==> src/rtl/systolic_a_skew_feeder.sv <==
// A-operand skew feeder for the systolic array: holds a DIM x DIM tile and streams
// it diagonally, lane i lagging lane 0 by i steps, then drains with zeros.

module systolic_a_skew_lane #(
  parameter int BITS_AB  = 8,
  parameter int DIM      = 8,
  parameter int LANE     = 0,
  parameter int ROW_BITS = $clog2(DIM),
  parameter int CNT_BITS = $clog2(2*DIM)
) (
  input  logic [DIM-1:0][BITS_AB-1:0] row_i,
  input  logic [CNT_BITS-1:0]         k_i,
  output logic [BITS_AB-1:0]          elem_o
);
  localparam logic [CNT_BITS-1:0] LANE_K = CNT_BITS'(LANE);
  localparam logic [CNT_BITS-1:0] DIM_K  = CNT_BITS'(DIM);

  logic [CNT_BITS-1:0] col;

  // Column k-i is live only inside the diagonal band; outside it the lane feeds zeros.
  always_comb begin
    col    = k_i - LANE_K;
    elem_o = '0;
    if ((k_i >= LANE_K) && (col < DIM_K)) elem_o = row_i[col[ROW_BITS-1:0]];
  end
endmodule

module systolic_a_skew_feeder #(
  parameter int BITS_AB  = 8,
  parameter int DIM      = 8,
  parameter int ROW_BITS = $clog2(DIM),
  parameter int CNT_BITS = $clog2(2*DIM)
) (
  input  logic                     clk,
  input  logic                     rst_n,
  input  logic                     en,
  input  logic                     WrEn,
  input  logic [ROW_BITS-1:0]      Arow,
  input  logic [DIM*BITS_AB-1:0]   Ain,
  output logic [DIM*BITS_AB-1:0]   Aout,
  output logic                     done
);
  localparam logic [CNT_BITS-1:0] KMAX = CNT_BITS'(2*DIM-1);

  logic [DIM-1:0][DIM-1:0][BITS_AB-1:0] mem_q, mem_d;
  logic [DIM-1:0][BITS_AB-1:0]          aout_q, aout_d, lane_val;
  logic [CNT_BITS-1:0]                  k_q, k_d;
  logic                                 done_q, done_d;

  for (genvar i = 0; i < DIM; i++) begin : g_lane
    systolic_a_skew_lane #(
      .BITS_AB (BITS_AB),
      .DIM     (DIM),
      .LANE    (i),
      .ROW_BITS(ROW_BITS),
      .CNT_BITS(CNT_BITS)
    ) u_lane (
      .row_i (mem_q[i]),
      .k_i   (k_q),
      .elem_o(lane_val[i])
    );
  end

  // A write always wins over a step and rewinds the stream to k=0.
  always_comb begin
    mem_d  = mem_q;
    aout_d = aout_q;
    k_d    = k_q;
    done_d = done_q;
    if (WrEn) begin
      if (int'(Arow) < DIM) mem_d[Arow] = Ain;
      k_d    = '0;
      done_d = 1'b0;
    end else if (en) begin
      aout_d = lane_val;
      if (k_q != KMAX) k_d = k_q + 1'b1;
      done_d = (k_d == KMAX);
    end
  end

  always_ff @(posedge clk or negedge rst_n) begin
    if (!rst_n) begin
      mem_q  <= '0;
      aout_q <= '0;
      k_q    <= '0;
      done_q <= 1'b0;
    end else begin
      mem_q  <= mem_d;
      aout_q <= aout_d;
      k_q    <= k_d;
      done_q <= done_d;
    end
  end

  assign Aout = aout_q;
  assign done = done_q;
endmodule

==> config.mk <==
export PLATFORM = asap7
export DESIGN_NAME = systolic_a_skew_feeder
export DESIGN_NICKNAME = d
export VERILOG_FILES = /design/src/rtl/systolic_a_skew_feeder.sv
export SDC_FILE = /design/constraint.sdc
export NUM_CORES = 1
export LEC_CHECK = 0
export BUFFER_PORTS_ARGS = -buffer_cell BUFx4_ASAP7_75t_R
export CAP_MARGIN = 20
export CORE_UTILIZATION = 45
export CORNER = WC
export CTS_BUF_LIST = BUFx8_ASAP7_75t_R
export CTS_CLUSTER_DIAMETER = 5
export DETAILED_ROUTE_END_ITERATION = 10
export RECOVER_POWER = 100
export SETUP_SLACK_MARGIN = 50.0
export SYNTH_ARGS = -nofsm -noshare
export SYNTH_HDL_FRONTEND = slang
export SYNTH_SLANG_ARGS = --single-unit
export TNS_END_PERCENT = 1
==> constraint.sdc <==
# times in ps, capacitances in fF
create_clock -name clk -period 520 [get_ports clk]
set_clock_uncertainty 5 [all_clocks]
set_input_delay 104 -clock clk [delete_from_list [all_inputs] [get_ports clk]]
set_output_delay 104 -clock clk [all_outputs]
set_load 2 [all_outputs]
==> impl_metrics.ini, run 1 <==
[cells_and_area]
drive_above_1_share_pct = 23.6
final_net_count = 3672
seqCellArea_um2 = 220
multi_input_area_um2 = 171
layoutNonFillerInstCount = 3972
n_fill_cell = 4940
postLayoutCoreUtil_pct = 52.2
num_antenna_cells = 0
synthToLayoutAreaGrowth_pct = 14.9

[worst_hold_path]
timing.hold.worst_path_depth = 2
critical_hold_path_startpoint = Ain[20]
min_delay_worst_endpoint = mem_q[276]$_DFFE_PN0P_
hold_class = in -> reg

[clock_tree]
htreeDepth = 3
cts.clk_slew.worst_paths_ps = 20
cts_tree = done
cts-root-to-sink-buffers = 3
worstSkewPairLatency_ps = 140
numCtsBuffers = 102
clk_root_buffer_cell = BUFx8
clock-sinks = 581

[timing]
rsz0062_at_grt = true
final.setup.tns_ps = 0
finalSetupViolations = 0
final_hold_viols = 0
fin_crit_sh_pct = 95.7
worst_slew_margin_rel_pct = -46.2
fin_crit_ps = 498
achievable-frequency_ghz = 2.01
least_margin_pin_slew_ps = 468
count_of_final_max_slew_check_failures = 324

[detailed_routing]
detail_route.wl_per_cell_um = 3.20
first_iter_violations = 907
total_via_count_in_the_routed_design = 31700
detail_route.wirelength_mm = 12.7
drtPass1Iterations = 4
route.detailed.vias_per_inst = 7.98
route.detailed.drc = 0
drt.antenna.violating_nets = 0

[place]
routabilityCongestion = 0.602
numPlacedInstances = 3775
detailed_place_hpwl_mm = 8.58
numPortBuffers = 135

[synth]
synth.lib_cells_used.distinct = 39
yosysWarnings = 1
postSynthRegisterBits = 581
synth_area_um2 = 425
avgSynthCellArea_um2 = 0.146
syn-instance-count = 2914
dominantRegCellSynth = DFFASRHQNx1
ys_async_sr_fraction_pct = 100
synth_seq_area_share_pct = 51.8

[setup_path]
critical_path_start_type = register
critPathMaxStageDelay_ps = 109
worst_reg2reg_setup_slack_ps = 22
crit_path_max_fanout = 58
timing.critical_path.required_ps = 641
r2r.worst_path.cells = 6
timing_worst_setup_path_type = reg -> reg
worstPathArrival_ps = 619
crit-reg2reg-capture = Aout[50]$_DFFE_PN0P_
crit_path_start = k_q[0]$_DFFE_PN0P_
launching_point_of_the_worst_reg2reg_path = k_q[0]$_DFFE_PN0P_
crit_chain = BUFx2, BUFx6f, NAND2x1, OA211x2, OR3x1, AO32x1
critical-path-slowest-cell = DFFASRHQNx1
setup.worst_path.end_class = register

[global_route]
global_route_wire_length_before_repair_mm = 17.9
grt_pass1_vias = 26700
grt_start_max_net_pins = 64
grt_overflow = 0
groute.usage.overall_pct = 13.9

[power_and_ir_drop]
pleak_nw = 4560
ir_worst_vdd_uv = 2040
power-per-cell-area_mw_per_mm2 = 6350

[outcome]
run_status = finished, violations left
violations = max-slew violations

[floorplan]
io_pins = 136
floorplan.die.width_um = 32.7
die_h_um = 32.7
fp-row-count = 113
floorplan.core_area_um2 = 936
floorplan.initialDensity_pct = 45.4
die_area_mm2 = 0.00107

[flow_run]
max_capacitance_violation_count = 0
-- final cells by class --
| cell class | instances | area share [%] |
|---|---|---|
| flip-flops and latches | 581 | 45.1 |
| tie cells | 581 | 5.20 |
| well taps | 283 | 1.69 |
| clock buffers | 117 | 4.19 |
| clock inverters | 75 | 1.33 |
| repair buffers | 267 | 5.14 |
| multi-input cells | 1806 | 35.0 |
| inverters | 262 | 2.37 |
-- flip-flops by register name, summed over array words and instances, names as in the netlist --
signal  count
Aout       64
k_q         4
done        1
mem_q     512
-- per-stage QoR --
stage	worst slack (ps)	hold WS [ps]	instance area [um^2]	total power [W]
floorplan	96.1	70.8	451	0.00183
global placement	37.4	79.0	463	0.00198
detailed placement	36.8	79.2	463	0.00199
CTS	40.5	12.9	491	0.00310
global route	18.5	11.4	488	0.00319
finish	22.3	22.5	488	0.00310
-- layer usage --
layer	vias up	global-route usage [%]	share of wire, %	routed length, um
M2	18100	34.5	36	4530
M1	10500	-	-	-
M3	2715	26.9	47	5960
M4	319	4.73	15	1880
M5	4	2.56	2.7	342
M6	0	0	0.0079	1
M7	-	0	0	0
-- worst max-delay path: cells and delay by family, from the launching register on --
| family | cells | cell delay, ps |
|---|---|---|
| AO/OA/AOI/OAI | 2 | 112 |
| buffers and inverters | 2 | 137 |
| flip-flops | 1 | 109 |
| AND/OR/NAND/NOR | 2 | 76 |
-- what timing repair did --
| item | 4_1_cts | 5_1_grt |
|---|---|---|
| hold endpoints to repair | 40 | 0 |
| setup buffers | 0 | 2 |
| cloned | 0 | 1 |
| endpoints found under the setup margin | 20 | 50 |
| hold buffers | 2 | 0 |
| pin swaps | 0 | 1 |
-- cell usage in the layout (no fill, tap or decap), drive strengths merged, types with 4 or more instances in the layout --
master,Yosys,layout
AOI22,4,4
INV,262,333
AO222,9,9
OR4,33,33
DFFASRHQN,581,581
OR2,22,22
AND2,155,155
AND4,6,6
AOI21,8,8
OAI22,16,16
OR3,45,45
TIEHI,1,581
BUF,265,384
AO32,27,27
OA22,5,5
OAI21,22,22
CKINVDC,0,4
NOR2,410,410
AO221,12,12
OA211,182,182
AO21,561,561
NAND2,179,179
OR5,11,11
OA21,44,44
AND3,37,37
XNOR2,5,6
AO22,7,7
-- logic make-up after synthesis --
| family | count (synthesis) | synth area share (%) |
|---|---|---|
| xor gates and xnor gates | 5 | 0.195 |
| and+or+nand+nor | 899 | 18.8 |
| AOI/OAI and AO/OA | 901 | 21.2 |
| buffers and inverters | 527 | 8.04 |
| other | 1 | 0.0103 |
| DFF | 581 | 51.8 |
-- synthesized netlist by cell type, types with 8 or more instances --
| cell type | number | area (um^2) |
|---|---|---|
| BUFx3 | 45 | 3.94 |
| NAND2x1 | 178 | 15.6 |
| BUFx6f | 13 | 1.90 |
| AOI21x1 | 8 | 0.933 |
| AND2x2 | 155 | 13.6 |
| OA211x2 | 182 | 21.2 |
| AO32x1 | 27 | 3.15 |
| INVx1 | 260 | 11.4 |
| AND3x1 | 37 | 3.24 |
| OR4x1 | 33 | 3.37 |
| OAI22x1 | 16 | 2.33 |
| NOR2x1 | 410 | 35.9 |
| AO21x1 | 561 | 49.1 |
| OR5x1 | 11 | 1.28 |
| OR2x2 | 21 | 1.84 |
| OR3x1 | 45 | 3.94 |
| AO222x2 | 9 | 1.57 |
| BUFx4f | 10 | 1.17 |
| OA21x2 | 44 | 4.49 |
| AO221x1 | 12 | 1.75 |
| DFFASRHQNx1 | 581 | 220 |
| BUFx2 | 190 | 13.9 |
| OAI21x1 | 22 | 2.57 |
-- worst max-delay path by stage --
stage,endpoint,slack (ps)
final,Aout[50]$_DFFE_PN0P_,22
after global routing,Aout[38]$_DFFE_PN0P_,18
after CTS,Aout[8]$_DFFE_PN0P_,41
after detailed placement,Aout[10]$_DFFE_PN0P_,37
after global placement,Aout[11]$_DFFE_PN0P_,37
after floorplan,Aout[10]$_DFFE_PN0P_,96
-- power breakdown --
part           internal (W)  switching (W)
registers           0.00112       0.000141
clock network      0.000639       0.000477
logic              0.000372       0.000352
No activity file was read; power rests on OpenSTA's default activity.
==> inputs of run 2 (changes only) <==
Settings changed: CAP_MARGIN 20 to not set, SETUP_SLACK_MARGIN 50.0 to not set.
==> run 2 against run 1 <==
Effect of this change: count of clock-buffer cells in the layout is the same; utilization down 0.069 points; non-clock buffer count down 2; critical path type unchanged; clock power about the same; worst hold slack got worse by 0.27 ps; global-route usage hardly changed; critical path depth rose by 1; first-iteration DRC count shrank 0.44%; the run still ends with max-slew violations unresolved; via count up 0.13%; final area is 0.13% lower; sequential share of layout area grew 0.059 points.
==> impl_metrics.ini, run 2 (same netlist as run 1, synthesis figures left out) <==
[detailed_routing]
route.detailed.vias_per_inst = 8.00
first_iter_violations = 903
drt.antenna.violating_nets = 0
route.detailed.drc = 0
total_via_count_in_the_routed_design = 31700
detail_route.wl_per_cell_um = 3.20
drtPass1Iterations = 4
detail_route.wirelength_mm = 12.7

[setup_path]
crit-reg2reg-capture = Aout[52]$_DFFE_PN0P_
worstPathArrival_ps = 616
critPathMaxStageDelay_ps = 102
critical-path-slowest-cell = DFFASRHQNx1
worst_reg2reg_setup_slack_ps = 24
timing_worst_setup_path_type = reg -> reg
setup.worst_path.end_class = register
crit_chain = BUFx2, BUFx6f, BUFx2, NAND2x1, OA211x2, OR3x1, AO32x1
critical_path_start_type = register
timing.critical_path.required_ps = 640
crit_path_max_fanout = 31
cp_common_cell = BUFx2
r2r.worst_path.cells = 7
crit_path_start = k_q[0]$_DFFE_PN0P_
launching_point_of_the_worst_reg2reg_path = k_q[0]$_DFFE_PN0P_
crit_end = Aout[52]$_DFFE_PN0P_

[floorplan]
floorplan.core_area_um2 = 936
die_h_um = 32.7
floorplan.die.width_um = 32.7
io_pins = 136
die_area_mm2 = 0.00107
floorplan.initialDensity_pct = 45.4
fp-row-count = 113

[cells_and_area]
synthToLayoutAreaGrowth_pct = 14.7
n_fill_cell = 4941
drive_above_1_share_pct = 23.5
final_net_count = 3669
largest_register_ffs = 512
top_register = mem_q
most-common-layout-cells = DFFASRHQNx1 (581), TIEHIx1 (581), AO21x1 (561)
num_antenna_cells = 0
multi_input_area_um2 = 171
seqCellArea_um2 = 220

[global_route]
grt_start_max_net_pins = 64
grt_overflow = 0
grt_pass1_vias = 26700
global_route_wire_length_before_repair_mm = 17.9
groute.usage.overall_pct = 13.9

[place]
routabilityCongestion = 0.602
numPortBuffers = 135
detailed_place_hpwl_mm = 8.58

[timing]
final.setup.tns_ps = 0
worst_slew_margin_rel_pct = -51.3
least_margin_pin_slew_ps = 484
whs_ps = 22.3
rsz0062_at_grt = false
fin_crit_sh_pct = 95.4
achievable-frequency_ghz = 2.02
final_hold_viols = 0
finalSetupViolations = 0
fin_crit_ps = 496
count_of_final_max_slew_check_failures = 343

[power_and_ir_drop]
ir_worst_vdd_uv = 2040
power-per-cell-area_mw_per_mm2 = 6360
total_power_w = 0.00310
pleak_nw = 4550

[clock_tree]
cts-root-to-sink-buffers = 3
htreeDepth = 3
clock-sinks = 581
numCtsBuffers = 102
cts_tree = done
post-cts-setup-buffer-count = 0
clk_root_buffer_cell = BUFx8
worstSkewPairLatency_ps = 140
cts.clk_slew.worst_paths_ps = 20

[outcome]
run_status = finished, violations left
violations = max-slew violations

[worst_hold_path]
hold_class = in -> reg

[flow_run]
max_capacitance_violation_count = 0
==> run 2: cell types whose count changed in the layout (fill, tap and decap cells not counted), sizes merged <==
cell and change:
BUF -2, XNOR2 -1
==> run 2: layout make-up <==
cell class / instances / area share, %
clock buffer: 117 / 4.20
sequential: 581 / 45.2
clock inverter: 75 / 1.34
inverter: 262 / 2.37
multi-input combinational: 1805 / 35.0
timing repair buffer: 265 / 5.04
tie: 581 / 5.21
tap: 283 / 1.69
==> run 2: how the worst min path moves through the flow <==
stage,from,end,slack [ps],cells after the start
final,Ain[20],mem_q[276]$_DFFE_PN0P_,22,2
after global routing,Ain[55],mem_q[439]$_DFFE_PN0P_,11,2
after CTS,Ain[55],mem_q[439]$_DFFE_PN0P_,13,2
after detailed placement,Aout[2]$_DFFE_PN0P_,Aout[2]$_DFFE_PN0P_,79,1
after global placement,Aout[2]$_DFFE_PN0P_,Aout[2]$_DFFE_PN0P_,79,1
after floorplan,rst_n,Aout[0]$_DFFE_PN0P_,71,0
==> run 2: worst max-delay path: cells and delay by family (launching register included) <==
| family | cells | cell delay (ps) |
|---|---|---|
| DFF | 1 | 102 |
| buffers and inverters | 3 | 187 |
| and+or+nand+nor | 2 | 68 |
| AOI/OAI and AO/OA | 2 | 99 |
==> run 2: repair_timing <==
action / in CTS / in global routing
endpoints found under the hold margin: 40 / 0
hold buffers: 2 / 0
endpoints found under the setup margin: 0 / 0
==> run 2: stage by stage <==
stage | std cells | worst slack, ps | cell area, um^2 | utilization, %
floorplan | 3494 | 96.1 | 451 | -
global placement | 3775 | 37.4 | 463 | 49.5
detailed placement | 3775 | 36.8 | 463 | 49.5
CTS | 3969 | 32.3 | 491 | 52.4
global route | 3969 | 15.3 | 488 | 52.1
finish | 3969 | 23.8 | 488 | 52.1
==> run 2: where the power goes <==
| group | internal (W) | switching (W) |
|---|---|---|
| Combinational | 0.000371 | 0.000351 |
| Clock | 0.000639 | 0.000477 |
| Sequential | 0.00112 | 0.000141 |
| Total | 0.00213 | 0.000970 |
==> run 2: metal layers <==
layer	wire length (um)	GRT usage (%)	share of wire (%)
M2	4520	34.5	36
M6	0	0	0
M7	0	0	0
M4	1900	4.73	15
M5	339	2.56	2.7
M3	5950	26.9	47
